### src/rtl/pll_phase_stepper.sv
// Dynamic PLL phase stepper: takes step commands, strobes phase_en/updn/cntsel,
// waits on the synchronised phase_done handshake, and tracks a signed position per counter.
module pll_phase_stepper #(
    parameter int unsigned PHASE_EN_CYCLES = 2,
    parameter int unsigned DONE_TIMEOUT    = 1023,
    parameter int unsigned NUM_CNT         = 8,
    parameter int unsigned POS_W           = 10
) (
    input  logic             scanclk,
    input  logic             rst,
    input  logic             req_valid,
    output logic             req_ready,
    input  logic [4:0]       req_cnt,
    input  logic             req_updn,
    input  logic [7:0]       req_steps,
    output logic             phase_en,
    output logic             updn,
    output logic [4:0]       cntsel,
    input  logic             phase_done,
    output logic             busy,
    output logic             done,
    output logic             err_timeout,
    output logic             err_cnt,
    input  logic             err_clr,
    input  logic [2:0]       pos_sel,
    output logic [POS_W-1:0] pos_out
);

    localparam int unsigned EN_W = (PHASE_EN_CYCLES > 1) ? $clog2(PHASE_EN_CYCLES) : 1;
    localparam int unsigned TO_W = (DONE_TIMEOUT > 1) ? $clog2(DONE_TIMEOUT) : 1;
    localparam logic [EN_W-1:0] EN_LAST = EN_W'(PHASE_EN_CYCLES - 1);
    localparam logic [TO_W-1:0] TO_LAST = TO_W'(DONE_TIMEOUT - 1);

    typedef enum logic [2:0] {
        IDLE      = 3'd0,
        CHECK     = 3'd1,
        STROBE    = 3'd2,
        WAIT_LOW  = 3'd3,
        WAIT_HIGH = 3'd4,
        FINISH    = 3'd5
    } state_t;

    state_t           state_q, state_d;
    logic [4:0]       cnt_q, cnt_d;
    logic             dir_q, dir_d;
    logic [7:0]       steps_q, steps_d;
    logic [EN_W-1:0]  en_cnt_q, en_cnt_d;
    logic [TO_W-1:0]  to_cnt_q, to_cnt_d;
    logic             pd_meta_q, pd_meta_d;
    logic             pd_s_q, pd_s_d;
    logic             phase_en_q, phase_en_d;
    logic             done_q, done_d;
    logic             err_timeout_q, err_timeout_d;
    logic             err_cnt_q, err_cnt_d;
    logic [POS_W-1:0] pos_q [NUM_CNT];
    logic [POS_W-1:0] pos_d [NUM_CNT];
    logic [POS_W-1:0] pos_out_q, pos_out_d;

    logic set_err_cnt;
    logic set_err_to;
    logic step_ok;

    // Synchroniser idles high so a reset never looks like a completed step.
    always_comb begin
        pd_meta_d = phase_done;
        pd_s_d    = pd_meta_q;
    end

    always_ff @(posedge scanclk) begin
        if (rst) begin
            pd_meta_q <= 1'b1;
            pd_s_q    <= 1'b1;
        end else begin
            pd_meta_q <= pd_meta_d;
            pd_s_q    <= pd_s_d;
        end
    end

    always_comb begin
        state_d     = state_q;
        cnt_d       = cnt_q;
        dir_d       = dir_q;
        steps_d     = steps_q;
        en_cnt_d    = en_cnt_q;
        to_cnt_d    = to_cnt_q;
        set_err_cnt = 1'b0;
        set_err_to  = 1'b0;
        step_ok     = 1'b0;

        case (state_q)
            IDLE: begin
                if (req_valid) begin
                    cnt_d   = req_cnt;
                    dir_d   = req_updn;
                    steps_d = req_steps;
                    state_d = CHECK;
                end
            end
            CHECK: begin
                en_cnt_d = '0;
                if (32'(cnt_q) >= NUM_CNT) begin
                    set_err_cnt = 1'b1;
                    state_d     = FINISH;
                end else if (steps_q == '0) begin
                    state_d = FINISH;
                end else begin
                    state_d = STROBE;
                end
            end
            STROBE: begin
                if (en_cnt_q == EN_LAST) begin
                    to_cnt_d = '0;
                    state_d  = WAIT_LOW;
                end else begin
                    en_cnt_d = en_cnt_q + 1'b1;
                end
            end
            WAIT_LOW: begin
                if (!pd_s_q) begin
                    to_cnt_d = '0;
                    state_d  = WAIT_HIGH;
                end else if (to_cnt_q == TO_LAST) begin
                    set_err_to = 1'b1;
                    state_d    = FINISH;
                end else begin
                    to_cnt_d = to_cnt_q + 1'b1;
                end
            end
            WAIT_HIGH: begin
                if (pd_s_q) begin
                    step_ok  = 1'b1;
                    steps_d  = steps_q - 1'b1;
                    en_cnt_d = '0;
                    state_d  = (steps_q == 8'd1) ? FINISH : STROBE;
                end else if (to_cnt_q == TO_LAST) begin
                    set_err_to = 1'b1;
                    state_d    = FINISH;
                end else begin
                    to_cnt_d = to_cnt_q + 1'b1;
                end
            end
            FINISH: begin
                state_d = IDLE;
            end
            default: begin
                state_d = IDLE;
            end
        endcase
    end

    // Outputs are registered from the next state so phase_en drops on a reset edge.
    always_comb begin
        phase_en_d    = (state_d == STROBE);
        done_d        = (state_q == FINISH);
        err_cnt_d     = err_clr ? 1'b0 : (err_cnt_q | set_err_cnt);
        err_timeout_d = err_clr ? 1'b0 : (err_timeout_q | set_err_to);
    end

    always_comb begin
        for (int unsigned i = 0; i < NUM_CNT; i++) begin
            pos_d[i] = pos_q[i];
            if (step_ok && (32'(cnt_q) == i)) begin
                pos_d[i] = dir_q ? (pos_q[i] + 1'b1) : (pos_q[i] - 1'b1);
            end
        end
        pos_out_d = '0;
        for (int unsigned i = 0; i < NUM_CNT; i++) begin
            if (32'(pos_sel) == i) begin
                pos_out_d = pos_q[i];
            end
        end
    end

    always_ff @(posedge scanclk) begin
        if (rst) begin
            state_q       <= IDLE;
            cnt_q         <= '0;
            dir_q         <= 1'b0;
            steps_q       <= '0;
            en_cnt_q      <= '0;
            to_cnt_q      <= '0;
            phase_en_q    <= 1'b0;
            done_q        <= 1'b0;
            err_cnt_q     <= 1'b0;
            err_timeout_q <= 1'b0;
            pos_out_q     <= '0;
            for (int unsigned i = 0; i < NUM_CNT; i++) begin
                pos_q[i] <= '0;
            end
        end else begin
            state_q       <= state_d;
            cnt_q         <= cnt_d;
            dir_q         <= dir_d;
            steps_q       <= steps_d;
            en_cnt_q      <= en_cnt_d;
            to_cnt_q      <= to_cnt_d;
            phase_en_q    <= phase_en_d;
            done_q        <= done_d;
            err_cnt_q     <= err_cnt_d;
            err_timeout_q <= err_timeout_d;
            pos_out_q     <= pos_out_d;
            for (int unsigned i = 0; i < NUM_CNT; i++) begin
                pos_q[i] <= pos_d[i];
            end
        end
    end

    assign req_ready   = (state_q == IDLE);
    assign busy        = (state_q != IDLE);
    assign phase_en    = phase_en_q;
    assign done        = done_q;
    assign err_cnt     = err_cnt_q;
    assign err_timeout = err_timeout_q;
    assign cntsel      = cnt_q;
    assign updn        = dir_q;
    assign pos_out     = pos_out_q;

endmodule

### config.mk
export PLATFORM = asap7
export DESIGN_NAME = pll_phase_stepper
export DESIGN_NICKNAME = d
export VERILOG_FILES = /design/src/rtl/pll_phase_stepper.sv
export SDC_FILE = /design/constraint.sdc
export NUM_CORES = 1
export LEC_CHECK = 0
export ABC_AREA = 1
export BUFFER_PORTS_ARGS = -buffer_cell BUFx2_ASAP7_75t_R
export CORE_MARGIN = 2
export CORE_UTILIZATION = 57
export CORNER = WC
export CTS_CLUSTER_DIAMETER = 5
export DETAILED_ROUTE_END_ITERATION = 10
export HOLD_SLACK_MARGIN = 2.0
export PLACE_DENSITY = 0.8
export SKIP_CTS_REPAIR_TIMING = 1
export SLEW_MARGIN = 15
export SYNTH_ARGS = -nofsm -noshare
export SYNTH_HDL_FRONTEND = slang
export SYNTH_SLANG_ARGS = --single-unit
### constraint.sdc
# times in ps, capacitances in fF
create_clock -name scanclk -period 690 [get_ports scanclk]
set_clock_uncertainty 15 [all_clocks]
set_input_delay 138 -clock scanclk [delete_from_list [all_inputs] [get_ports scanclk]]
set_output_delay 138 -clock scanclk [all_outputs]
set_load 0.5 [all_outputs]
### asap7_excerpts/config.mk
# Some lines of asap7/config.mk
# A value set with ?= is a default, which the design's own settings replace.
export DONT_USE_CELLS          = *x1p*_ASAP7* *xp*_ASAP7*
export DONT_USE_CELLS          += SDF* ICG*
export PLACE_DENSITY ?= 0.60
export MIN_ROUTING_LAYER       ?= M2
export MIN_CLK_ROUTING_LAYER   ?= M4
export MAX_ROUTING_LAYER       ?= M7
### asap7_excerpts/tech.lef
# Some lines of asap7/lef/asap7_tech_1x_201209.lef
LAYER M1
  TYPE ROUTING ;
  DIRECTION VERTICAL ;
  PITCH 0.036 ;
  WIDTH 0.018 ;
END M1
LAYER M2
  TYPE ROUTING ;
  DIRECTION HORIZONTAL ;
  WIDTH 0.018 ;
  PITCH 0.045 0.036 ;
END M2
LAYER M3
  TYPE ROUTING ;
  DIRECTION VERTICAL ;
  PITCH 0.036 ;
  WIDTH 0.018 ;
END M3
LAYER M4
  TYPE ROUTING ;
  DIRECTION HORIZONTAL ;
  PITCH 0.048 ;
  WIDTH 0.024 ;
END M4
LAYER M5
  TYPE ROUTING ;
  DIRECTION VERTICAL ;
  PITCH 0.048 ;
  WIDTH 0.024 ;
END M5
LAYER M6
  TYPE ROUTING ;
  DIRECTION HORIZONTAL ;
  PITCH 0.064 ;
  WIDTH 0.032 ;
END M6
LAYER M7
  TYPE ROUTING ;
  DIRECTION VERTICAL ;
  PITCH 0.064 ;
  WIDTH 0.032 ;
  TYPE ROUTING ;
  DIRECTION VERTICAL ;
END M7
# Some lines of asap7/lef/asap7sc7p5t_28_R_1x_220121a.lef
SITE asap7sc7p5t
  CLASS CORE ;
  SIZE 0.054 BY 0.270 ;
END asap7sc7p5t
### asap7_excerpts/setRC.tcl
# Some lines of asap7/setRC.tcl
# Resistance in kohm and capacitance in fF, per um of wire. Final timing uses extracted values instead.
set_layer_rc -layer M2 -resistance 4.62311E-02 -capacitance 1.84542E-01
set_layer_rc -layer M3 -resistance 3.63251E-02 -capacitance 1.53955E-01
set_layer_rc -layer M4 -resistance 2.03083E-02 -capacitance 1.89434E-01
set_layer_rc -layer M5 -resistance 1.93005E-02 -capacitance 1.71593E-01
set_layer_rc -layer M6 -resistance 1.18619E-02 -capacitance 1.76146E-01
set_layer_rc -layer M7 -resistance 1.25311E-02 -capacitance 1.47030E-01
set_wire_rc -signal -resistance 3.23151E-02 -capacitance 1.73323E-01
set_wire_rc -clock -resistance 5.13971E-02 -capacitance 1.44549E-01
### asap7_excerpts/cells.lib
/* Excerpt of the cell library that the flow read, with its values unchanged. It holds, for a
   selection of cell families, the type with the most total area after synthesis of the first run.
   It also covers part of the worst setup path after synthesis of the first run. Delay tables are
   given for some arcs of that path, cut to the rows and columns near its slews and loads. All files
   have the units and conditions of the first. Other cells, attributes and tables are omitted. */
/* asap7/lib/NLDM/asap7sc7p5t_INVBUF_RVT_SS_nldm_220122.lib.gz */
library (asap7sc7p5t_INVBUF_RVT_SS_nldm_211120) {
  delay_model : table_lookup;
  capacitive_load_unit (1,ff);
  leakage_power_unit : "1pW";
  time_unit : "1ps";
  voltage_unit : "1V";
  input_threshold_pct_fall : 50;
  input_threshold_pct_rise : 50;
  nom_temperature : 100;
  nom_voltage : 0.63;
  output_threshold_pct_fall : 50;
  output_threshold_pct_rise : 50;
  slew_lower_threshold_pct_fall : 10;
  slew_lower_threshold_pct_rise : 10;
  slew_upper_threshold_pct_fall : 90;
  slew_upper_threshold_pct_rise : 90;
  operating_conditions (PVT_0P63V_100C) {
    process : 1;
    temperature : 100;
    voltage : 0.63;
  }
  lu_table_template (delay_template_7x7_x1) {
    variable_1 : input_net_transition;
    variable_2 : total_output_net_capacitance;
  }
  cell (BUFx3_ASAP7_75t_R) {
    area : 0.08748;
    pin (Y) {
      direction : output;
      function : "A";
      timing () {
        related_pin : "A";
        timing_sense : positive_unate;
        timing_type : combinational;
        cell_rise (delay_template_7x7_x1) {
          index_1 ("20, 40, 80");
          index_2 ("2.88, 5.76, 11.52, 23.04, 46.08");
          values ( \
            "30.8771, 37.5719, 50.2205, 75.0318, 124.384", \
            "37.6256, 44.2903, 56.9299, 81.7746, 131.14", \
            "47.4832, 54.324, 67.0602, 91.8163, 141.166" \
          );
        }
      }
    }
    pin (A) {
      direction : input;
      capacitance : 0.587707;
    }
  }
  cell (INVx1_ASAP7_75t_R) {
    area : 0.04374;
    pin (Y) {
      direction : output;
      function : "!A";
      timing () {
        related_pin : "A";
        timing_sense : negative_unate;
        timing_type : combinational;
        cell_rise (delay_template_7x7_x1) {
          index_1 ("40, 80, 160");
          index_2 ("0.72, 1.44");
          values ( \
            "20.1677, 26.8262", \
            "26.7299, 36.0015", \
            "35.0102, 47.861" \
          );
        }
      }
    }
    pin (A) {
      direction : input;
      capacitance : 0.578766;
    }
  }
}
/* asap7/lib/NLDM/asap7sc7p5t_OA_RVT_SS_nldm_211120.lib.gz */
library (asap7sc7p5t_OA_RVT_SS_nldm_211120) {
  cell (OA21x2_ASAP7_75t_R) {
    area : 0.10206;
    leakage_power () {
      value : 2495.68;
    }
    pin (Y) {
      direction : output;
      function : "(A1 * B) + (A2 * B)";
    }
    pin (A1) {
      direction : input;
      capacitance : 0.513005;
    }
    pin (A2) {
      direction : input;
      capacitance : 0.542924;
    }
    pin (B) {
      direction : input;
      capacitance : 0.531608;
    }
  }
}
/* asap7/lib/NLDM/asap7sc7p5t_SEQ_RVT_SS_nldm_220123.lib */
library (asap7sc7p5t_SEQ_RVT_SS_nldm_220123) {
  cell (DFFHQNx1_ASAP7_75t_R) {
    area : 0.2916;
    leakage_power () {
      value : 3148.24;
    }
    pin (QN) {
      direction : output;
      function : "IQN";
    }
    pin (CLK) {
      direction : input;
      capacitance : 0.446638;
    }
    pin (D) {
      direction : input;
      capacitance : 0.524726;
    }
    ff (IQN,IQNN) {
      clocked_on : "CLK";
      next_state : "!D";
    }
  }
}
/* asap7/lib/NLDM/asap7sc7p5t_SIMPLE_RVT_SS_nldm_211120.lib.gz */
library (asap7sc7p5t_SIMPLE_RVT_SS_nldm_211120) {
  lu_table_template (delay_template_7x7_x1) {
    variable_1 : input_net_transition;
    variable_2 : total_output_net_capacitance;
  }
  cell (AND2x2_ASAP7_75t_R) {
    area : 0.08748;
    pin (Y) {
      direction : output;
      function : "(A * B)";
      timing () {
        related_pin : "B";
        timing_sense : positive_unate;
        timing_type : combinational;
        cell_fall (delay_template_7x7_x1) {
          index_1 ("10, 20, 40, 80");
          index_2 ("1.44, 2.88");
          values ( \
            "30.1334, 34.8366", \
            "33.7086, 38.4094", \
            "40.9098, 45.5245", \
            "52.0512, 57.0897" \
          );
        }
      }
    }
    pin (A) {
      direction : input;
      capacitance : 0.447496;
    }
    pin (B) {
      direction : input;
      capacitance : 0.490388;
    }
  }
  cell (NAND3x1_ASAP7_75t_R) {
    area : 0.16038;
    pin (Y) {
      direction : output;
      function : "(!A) + (!B) + (!C)";
      timing () {
        related_pin : "B";
        timing_sense : negative_unate;
        timing_type : combinational;
        cell_rise (delay_template_7x7_x1) {
          index_1 ("10, 20, 40, 80");
          index_2 ("1.44, 2.88");
          values ( \
            "24.2594, 33.7513", \
            "27.6863, 37.286", \
            "35.0387, 44.4757", \
            "47.2895, 58.9992" \
          );
        }
      }
    }
    pin (A) {
      direction : input;
      capacitance : 1.2053;
    }
    pin (B) {
      direction : input;
      capacitance : 1.17111;
    }
    pin (C) {
      direction : input;
      capacitance : 1.11928;
    }
  }
  cell (XOR2x2_ASAP7_75t_R) {
    area : 0.16038;
    leakage_power () {
      value : 3291.53;
    }
    pin (Y) {
      direction : output;
      function : "(A * !B) + (!A * B)";
    }
    pin (A) {
      direction : input;
      capacitance : 0.847255;
    }
    pin (B) {
      direction : input;
      capacitance : 0.901156;
    }
  }
}
* After elaboration in Yosys (flattened, before gate mapping)
Memories as Yosys holds them, arrays and structs flattened.
Index checks and enable logic that the tools add are counted.
** Storage, ports and cells
- Flip-flop bits (word level) :: 44
- RAM bits :: 80
- Input bits :: 22
- Output and inout bits :: 22
- Word-level logic and storage cells :: 154
- Memories kept :: 1
** Operators by class
- Add/subtract/negate cells :: 19
- Magnitude comparators :: 1
- Equality and inequality tests :: 26
- Multiplexer cells :: 63
- Bitwise gates (word level) :: 10
- Reduce and logical (&&, ||, !) cells :: 21
** Memories
- pos_q :: words 8, bits a word 10, read ports 8, clocked after Yosys merged registers in 0, write ports 8, RTL line 55 : logic [POS_W-1:0] pos_q [NUM_CNT];
** Operators with widths (count)
- $mux W10 :: 36
- $add A10 B1 Y10 const B :: 9
- $sub A10 B1 Y10 const B :: 8
- $pmux W10 S3 :: 1
- $mux W3 :: 8
- $eq A5 B3 Y1 const B :: 4
- $eq A3 B3 Y1 const B :: 6
- $mux W8 :: 2
- $pmux W8 S2 :: 1
- $eq A3 B2 Y1 const B :: 5
- $pmux W3 S5 :: 1
- $mux W1 :: 12
- $eq A10 B10 Y1 const B :: 1
- $eq A5 B2 Y1 const B :: 2
- $or A1 B1 Y1 :: 10
- $reduce_bool A3 Y1 :: 3
- $eq A8 B1 Y1 const B :: 1
- $logic_and A1 B1 Y1 :: 8
- $logic_not A8 Y1 :: 1
- $ne A2 B2 Y1 const B :: 4
- $sub A8 B1 Y8 const B :: 1
- $eq A3 B1 Y1 const B :: 2
- $logic_not A3 Y1 :: 2
- $reduce_and A3 Y1 :: 2
- 9 further kinds :: 10

* Depth between registers and ports, before layout
Gate-level depths: netlist of the first run.
- Depth after elaboration :: 9
- Gate-level depth with buffers :: 15

* Least setup slack after synthesis of the first run
OpenSTA, ideal clock, no wires.
- Path type :: flip-flop to flip-flop
- Start :: reg dir_q, in the netlist updn
- End :: mem pos_q[2][9], in the netlist pos_q[0][29]
- Library setup time :: 30.0 ps
- Arrival time :: 653.7 ps
- Setup slack :: -8.7 ps
- Cell stages (with the launch flop) :: 16
- Buffers on the path :: 3
- Period minus slack after synthesis :: 698.7 ps
- Cells stage by stage :: DFFHQNx1 > BUFx6f > INVx2 > BUFx3 > BUFx3 > FAx1 > INVx1 > FAx1 > INVx1 > NOR2x1 > NAND3x1 > INVx1 > OAI21x1 > NAND3x1 > AND2x2 > NOR2x2
** RTL lines
- start: declaration :: RTL line 45 : logic dir_q, dir_d;
- start signal: assignment :: RTL line 193 : dir_q <= dir_d;
- end: declaration :: RTL line 55

* Final worst setup path of the first run
- Start :: reg dir_q, in the netlist updn
- End :: out updn
** RTL lines
- end: declaration :: RTL line 17 : output logic updn,
No word-level cell between the ends.

* The excerpt's cells in the synthesized netlist of the first run
** Cells by type
- DFFHQNx1 :: count 124, area 36.158 um2
- OA21x2 :: count 145, area 14.799 um2
- XOR2x2 :: count 64, area 10.264 um2
- INVx1 :: count 187, area 8.179 um2
- NAND3x1 :: count 12, area 1.925 um2
- AND2x2 :: count 17, area 1.487 um2
- BUFx3 :: count 10, area 0.875 um2
- other types (38) :: count 540, area 58.947 um2
- all cells :: count 1099, area 132.634 um2

* Cell delays on the worst setup path before layout of the first run
OpenSTA, ideal clock, no wires.
** Start of the path
- Path type :: flip-flop to flip-flop
- Clock arrival at the launching flip-flop :: 0.0 ps
** Arc by arc
- DFFHQNx1 :: pins CLK to QN, edge in and out rise to fall, slew at the input 0.0 ps, output load 2.80 fF, cell delay 87.7 ps, output arrival 87.7 ps
- BUFx6f :: pins A to Y, edge in and out fall to fall, slew at the input 54.1 ps, output load 8.83 fF, cell delay 45.8 ps, output arrival 133.6 ps
- INVx2 :: pins A to Y, edge in and out fall to rise, slew at the input 23.3 ps, output load 3.07 fF, cell delay 21.1 ps, output arrival 154.7 ps
- BUFx3 :: pins A to Y, edge in and out rise to rise, slew at the input 27.0 ps, output load 5.32 fF, cell delay 38.9 ps, output arrival 193.5 ps
- BUFx3 :: pins A to Y, edge in and out rise to rise, slew at the input 31.5 ps, output load 36.79 fF, cell delay 108.4 ps, output arrival 301.9 ps
- FAx1 :: pins A to CON, edge in and out rise to fall, slew at the input 179.6 ps, output load 1.59 fF, cell delay 64.7 ps, output arrival 366.6 ps
- INVx1 :: pins A to Y, edge in and out fall to rise, slew at the input 75.9 ps, output load 1.39 fF, cell delay 34.5 ps, output arrival 401.1 ps
- FAx1 :: pins CI to CON, edge in and out rise to fall, slew at the input 41.3 ps, output load 1.47 fF, cell delay 38.9 ps, output arrival 440.0 ps
- INVx1 :: pins A to Y, edge in and out fall to rise, slew at the input 73.9 ps, output load 0.91 fF, cell delay 28.1 ps, output arrival 468.1 ps
- NOR2x1 :: pins A to Y, edge in and out rise to fall, slew at the input 33.9 ps, output load 2.02 fF, cell delay 29.2 ps, output arrival 497.3 ps
- NAND3x1 :: pins B to Y, edge in and out fall to rise, slew at the input 31.8 ps, output load 2.71 fF, cell delay 40.4 ps, output arrival 537.7 ps
- INVx1 :: pins A to Y, edge in and out rise to fall, slew at the input 57.9 ps, output load 0.87 fF, cell delay 22.2 ps, output arrival 559.8 ps
- OAI21x1 :: pins A2 to Y, edge in and out fall to rise, slew at the input 23.0 ps, output load 1.20 fF, cell delay 22.7 ps, output arrival 582.6 ps
- NAND3x1 :: pins A to Y, edge in and out rise to fall, slew at the input 31.1 ps, output load 1.36 fF, cell delay 20.0 ps, output arrival 602.6 ps
- AND2x2 :: pins B to Y, edge in and out fall to fall, slew at the input 24.5 ps, output load 1.81 fF, cell delay 36.5 ps, output arrival 639.1 ps
- NOR2x2 :: pins A to Y, edge in and out fall to rise, slew at the input 17.9 ps, output load 0.52 fF, cell delay 14.6 ps, output arrival 653.7 ps
** End of the path
- Arrival time :: 653.7 ps
- Required time :: 645.0 ps
- Setup slack :: -8.7 ps

==> impl_metrics.env, run 1 <==
export IMPL_status="completed"
export IMPL_layout_drive_gt1_share=0.3419
export IMPL_num_vias=9083
export IMPL_synth_compound_area_frac=0.2957
export IMPL_setup_tns_ps=0
export IMPL_synth_cells=1099
export IMPL_fin_crit_sh=0.8842
export IMPL_nets=1161
export IMPL_place_congestion=0.5971
export IMPL_firstDrtPassIters=4
export IMPL_drt_m2_wl_um=999
export IMPL_synth_comb_area_leader="compound AO/OA/AOI/OAI gates"
export IMPL_worstPathMaxFanout=23
export IMPL_yosysMostFrequentCell="INVx1"
export IMPL_worstSetupStartpointType="register"
export IMPL_rows=55
export IMPL_critPathMaxStageDelay_ps=117
export IMPL_critPathSlowestCell="DFFHQNx3"
export IMPL_tightest_slew_ps=228.6
export IMPL_path_class="register to output port"
export IMPL_hold_viol_final=0
export IMPL_ys_seq_area_frac=0.2726
export IMPL_port_buffers=43
export IMPL_die_height_um=19.25
export IMPL_die_x_um=19.25
export IMPL_drt_initial_drc_count=188
export IMPL_syn_area_per_cell_um2=0.1207
export IMPL_synth_async_sr_flop_share=0
export IMPL_fin_crit_ps=610.1
export IMPL_power_density_nw_per_um2=5082
export IMPL_maxSlewHeadroom=0.2856
export IMPL_synth_net_count=1141
export IMPL_synth_fa_ha_area_frac=0.03078
export IMPL_finalMaxSlewViolations=0
export IMPL_synth_simple_area_share=0.1808
export IMPL_synth_ff_type="DFFHQNx1"
export IMPL_route_detailed_drc=0
export IMPL_path_clk_slew_ps=22
export IMPL_setup_viol=0
export IMPL_ios=44
export IMPL_post_dp_hpwl_mm=1.853
export IMPL_overflow=0
export IMPL_hold_slack_ps=31.54
export IMPL_synth_top_area_cell="DFFHQNx1"
export IMPL_groute_usage_overall=0.08399
export IMPL_synth_area_leaders="DFFHQNx1 (27%), OA21x2 (11%), XOR2x2 (7.7%)"
export IMPL_root_buffer="BUFx4"
export IMPL_worst_path_most_repeated_cell="BUFx2"
export IMPL_wirelength_mm=2.531
export IMPL_cap_violations=0
export IMPL_clock_latency_ps=127
export IMPL_fmax_mhz=1639
export IMPL_dr_wl_m3_mm=1.236
export IMPL_grt_max_degree=78
export IMPL_crit_arrival_ps=457
export IMPL_diodes=0
export IMPL_antenna_left=0
export IMPL_end_kind="output port"
export IMPL_core_um2=225.3
export IMPL_grt_pass1_vias=8381
export IMPL_cp_cell_sequence="INVx4 -> BUFx2 -> BUFx2"
export IMPL_synth_top_area_frac=0.2726
export IMPL_min_path_type="input pin to register"
export IMPL_rsz0062_at_grt="no"
export IMPL_leakage_nw=1919
export IMPL_clockBufferDepth=2
export IMPL_synth_warnings=1
export IMPL_nFillCells=1116
export IMPL_via_per_inst=7.313
export IMPL_synth_common_cells="INVx1 (187), OA21x2 (145), DFFHQNx1 (124)"
export IMPL_wl_per_cell_um=2.038
export IMPL_die_area_um2=370.7
export IMPL_clock_sinks=124
export IMPL_grt_pass1_wl_mm=4.107
export IMPL_synthXorXnorAreaFrac=0.1164
export IMPL_syn_to_final_growth_pct=6.672
export IMPL_synth_area_um2=132.6
export IMPL_htree_levels=4
export IMPL_vdd_drop_max_uv=2473
export IMPL_cts_tree="done"
export IMPL_synth_seq_cells=124
export IMPL_numCtsBuffers=17
export IMPL_ys_types=45
export IMPL_start_util=0.5886
export IMPL_routed_wl_m4_um=258
export IMPL_required_ps=537
==> critical path: cells and delay by family, from the launching register on <==
family / cells / cell delay, ps
buf+inv: 3 / 207
flops: 1 / 117
==> report_power, final <==
group / internal, mW / switching (mW) / total, mW
clock network: 0.140 / 0.0704 / 0.211
registers: 0.191 / 0.0130 / 0.204
logic: 0.140 / 0.162 / 0.304
==> logic make-up after synthesis <==
group           after synthesis
fa+ha+maj                    20
xor+xnor                     96
flops                       124
simple gates                247
compound gates              360
buf+inv                     252
==> path summary, 6_finish.rpt <==
path | start | to | slack, ps | depth (start not counted)
max reg2reg | updn$_SDFFE_PP0P_ | pos_q[1][28]$_SDFFE_PP0P_ | 88 | 10
min | err_clr | err_timeout$_SDFF_PP0_ | 32 | 3
min reg2reg | pd_meta_q$_SDFF_PP1_ | pd_s_q$_SDFF_PP1_ | 54 | 1
max | updn$_SDFFE_PP0P_ | updn | 80 | 3
==> per-layer routing <==
| metal | GRT usage | share of wire |
|---|---|---|
| M6 | 0.0004943 | 0.0020 |
| M3 | 0.1672 | 0.49 |
| M4 | 0.02360 | 0.10 |
| M5 | 0.01305 | 0.011 |
| M7 | 0.0009191 | 0.0012 |
| M2 | 0.2023 | 0.39 |
==> area by class of cell <==
class | count | area, um^2 | area share
multi-input combinational | 723 | 82.73 | 0.5847
tap | 110 | 3.208 | 0.02267
clock buffer | 28 | 5.876 | 0.04153
inverter | 199 | 8.996 | 0.06358
timing repair buffer | 54 | 4.170 | 0.02947
sequential | 124 | 36.19 | 0.2558
clock inverter | 4 | 0.3208 | 0.002267
==> cells in the final DEF, fill, tap and decap left out, drive strengths merged, types with 41 or more instances in the layout <==
| master | synthesis | final |
|---|---|---|
| NOR2 | 41 | 41 |
| NAND2 | 87 | 87 |
| AOI21 | 50 | 50 |
| BUF | 53 | 82 |
| OA21 | 145 | 145 |
| XOR2 | 65 | 65 |
| DFFHQN | 124 | 124 |
| AND3 | 44 | 44 |
| AO21 | 78 | 78 |
| INV | 199 | 203 |
==> registers in the layout, summed over array words and instances, names as in the netlist, 3 cells and up <==
register,count
cntsel,5
pos_out,10
pos_q,80
state_q,3
steps_q,8
to_cnt_q,10
==> stage by stage <==
step | total power [mW] | util | instances | cell area [um^2] | setup WS, ps
6_report | 0.7190 | 0.6279 | 1242 | 141.5 | 79.91
5_1_grt | 0.7421 | 0.6279 | 1242 | 141.5 | 62.56
4_1_cts | 0.7202 | 0.6279 | 1242 | 141.5 | 79.68
3_5_place_dp | 0.5118 | 0.6004 | 1210 | 135.3 | 91.87
3_3_place_gp | 0.5097 | 0.6004 | 1210 | 135.3 | 101.7
2_1_floorplan | 0.4927 | - | 1099 | 132.6 | 9.250
Note: power is estimated with default switching activity, not from simulation.
==> run 2, diff against run 1 <==
PLACE_DENSITY = not set   (was 0.8)
PLACE_DENSITY_LB_ADDON = 0.08   (was not set)
==> impl_metrics.env, run 2 (synthesized netlist as in run 1, its figures left out) <==
export IMPL_clock_sinks=124
export IMPL_diodes=0
export IMPL_drt_m2_wl_mm=1.057
export IMPL_post_dp_hpwl_mm=1.895
export IMPL_gr_usage_m4=0.02328
export IMPL_start_util=0.5886
export IMPL_globalRoutem3Util=0.1704
export IMPL_max_flop_register="pos_q"
export IMPL_grt_pass1_wl_mm=4.080
export IMPL_path_clk_slew_ps=22
export IMPL_power_density_nw_per_um2=5140
export IMPL_end_kind="register"
export IMPL_place_inst=1209
export IMPL_route_detailed_drc=0
export IMPL_leakage_nw=1923
export IMPL_grt_pass1_vias=8229
export IMPL_p_seq_frac=0.281
export IMPL_hold_slack_ps=32.62
export IMPL_swShare=0.3380
export IMPL_syn_to_final_growth_pct=6.739
export IMPL_htree_levels=4
export IMPL_wl_per_cell_um=2.092
export IMPL_power_mw=0.7276
export IMPL_worstPathMaxFanout=26
export IMPL_r2r_slack_ps=75
export IMPL_rsz0062_at_grt="no"
export IMPL_status="completed"
export IMPL_rows=55
export IMPL_grt_max_degree=59
export IMPL_setup_viol=0
export IMPL_switching_power_mw=0.2459
export IMPL_die_height_um=19.25
export IMPL_routed_wl_m4_um=203
export IMPL_place_congestion=0.6016
export IMPL_path_class="register to register"
export IMPL_tightest_slew_ps=221.6
export IMPL_layout_drive_gt1_share=0.3407
export IMPL_finalMaxSlewViolations=0
export IMPL_wirelength_mm=2.594
export IMPL_combinationalPowerShare=0.417
export IMPL_hold_viol_final=0
export IMPL_antenna_left=0
export IMPL_largest_reg_flops=80
export IMPL_clockBufferDepth=2
export IMPL_setup_tns_ps=0
export IMPL_numCtsBuffers=17
export IMPL_final_common_cell="INVx1"
export IMPL_root_buffer="BUFx4"
export IMPL_top_usage_layer="M2"
export IMPL_power_internal_mw=0.4798
export IMPL_vdd_drop_max_uv=2719
export IMPL_num_vias=9121
export IMPL_fin_crit_ps=615.0
export IMPL_maxSlewHeadroom=0.3075
export IMPL_nFillCells=1224
export IMPL_crit_arrival_ps=715
export IMPL_fin_crit_sh=0.8913
export IMPL_gr_usage_m2=0.1977
export IMPL_fmax_mhz=1626
export IMPL_overflow=0
export IMPL_die_x_um=19.25
export IMPL_dr_wl_m3_mm=1.276
export IMPL_cts_tree="done"
export IMPL_drt_initial_drc_count=245
export IMPL_final_cell_mix="INVx1 (186), OA21x2 (145), DFFHQNx1 (123)"
export IMPL_cap_violations=0
export IMPL_core_um2=225.3
export IMPL_required_ps=790
export IMPL_groute_usage_overall=0.08453
export IMPL_min_path_type="input pin to register"
export IMPL_clock_latency_ps=124
export IMPL_power_frac_clock=0.302
export IMPL_via_per_inst=7.356
export IMPL_die_area_um2=370.7
export IMPL_ios=44
export IMPL_nets=1160
export IMPL_final_cells=1240
export IMPL_worstSetupStartpointType="register"
export IMPL_port_buffers=43
export IMPL_firstDrtPassIters=4
run 2: cell types whose count changed in the layout (fill, tap and decap cells not counted):
| cell | previous run | this run |
|---|---|---|
| BUFx4f | 5 | 0 |
| BUFx5 | 0 | 2 |
| BUFx6f | 3 | 1 |
| BUFx10 | 19 | 20 |
| BUFx24 | 3 | 4 |
| BUFx3 | 1 | 2 |
run 2: cell type report:
cell class,count,area [um^2],share of cell area
Timing Repair Buffer,53,4.053,0.02863
Clock inverter,4,0.3208,0.002266
Sequential cell,124,36.19,0.2556
Tap cell,110,3.208,0.02266
Clock buffer,27,6.080,0.04295
Inverter,199,8.996,0.06354
Multi-Input combinational cell,723,82.73,0.5843
run 2: critical path: stages, from the launching register on:
cell and delay (ps):
DFFHQNx3 118, INVx4 76, BUFx5 77, FAx1 40, INVx1 32, FAx1 42, NAND2x1 38, NOR2x1 28
NAND2x1 29, AOI21x1 23, OAI21x1 26, AND2x2 38, NOR2x1 15
run 2: power groups by stage:
stage | sequential, mW | combinational [mW] | clock, mW
after CTS | 0.204 | 0.304 | 0.221
after floorplan | 0.207 | 0.285 | 0
after detailed placement | 0.210 | 0.303 | 0
after global placement | 0.210 | 0.302 | 0
final | 0.204 | 0.304 | 0.220
after global routing | 0.205 | 0.318 | 0.228
run 2: per-layer routing:
metal	vias up	share of wire
M3	400	0.49
M2	5092	0.41
M5	0	0.022
M4	47	0.078
M1	3582	-
M6	0	0
M7	-	0
run 2: per-stage QoR:
| step | worst slack [ps] | utilization | instance area (um^2) |
|---|---|---|---|
| 5_1_grt | 51.20 | 0.6283 | 141.6 |
| 2_1_floorplan | 9.250 | - | 132.6 |
| 3_3_place_gp | 82.93 | 0.5999 | 135.2 |
| 6_report | 75.01 | 0.6283 | 141.6 |
| 3_5_place_dp | 76.86 | 0.5999 | 135.2 |
| 4_1_cts | 76.39 | 0.6283 | 141.6 |
run 2: final timing paths:
check	end	depth (start not counted)	start
hold reg to reg	pd_s_q$_SDFF_PP1_	1	pd_meta_q$_SDFF_PP1_
hold / removal	err_cnt$_SDFF_PP0_	3	err_clr
setup reg to reg	pos_q[0][19]$_SDFFE_PP0P_	12	updn$_SDFFE_PP0P_
setup / recovery	pos_q[0][19]$_SDFFE_PP0P_	12	updn$_SDFFE_PP0P_
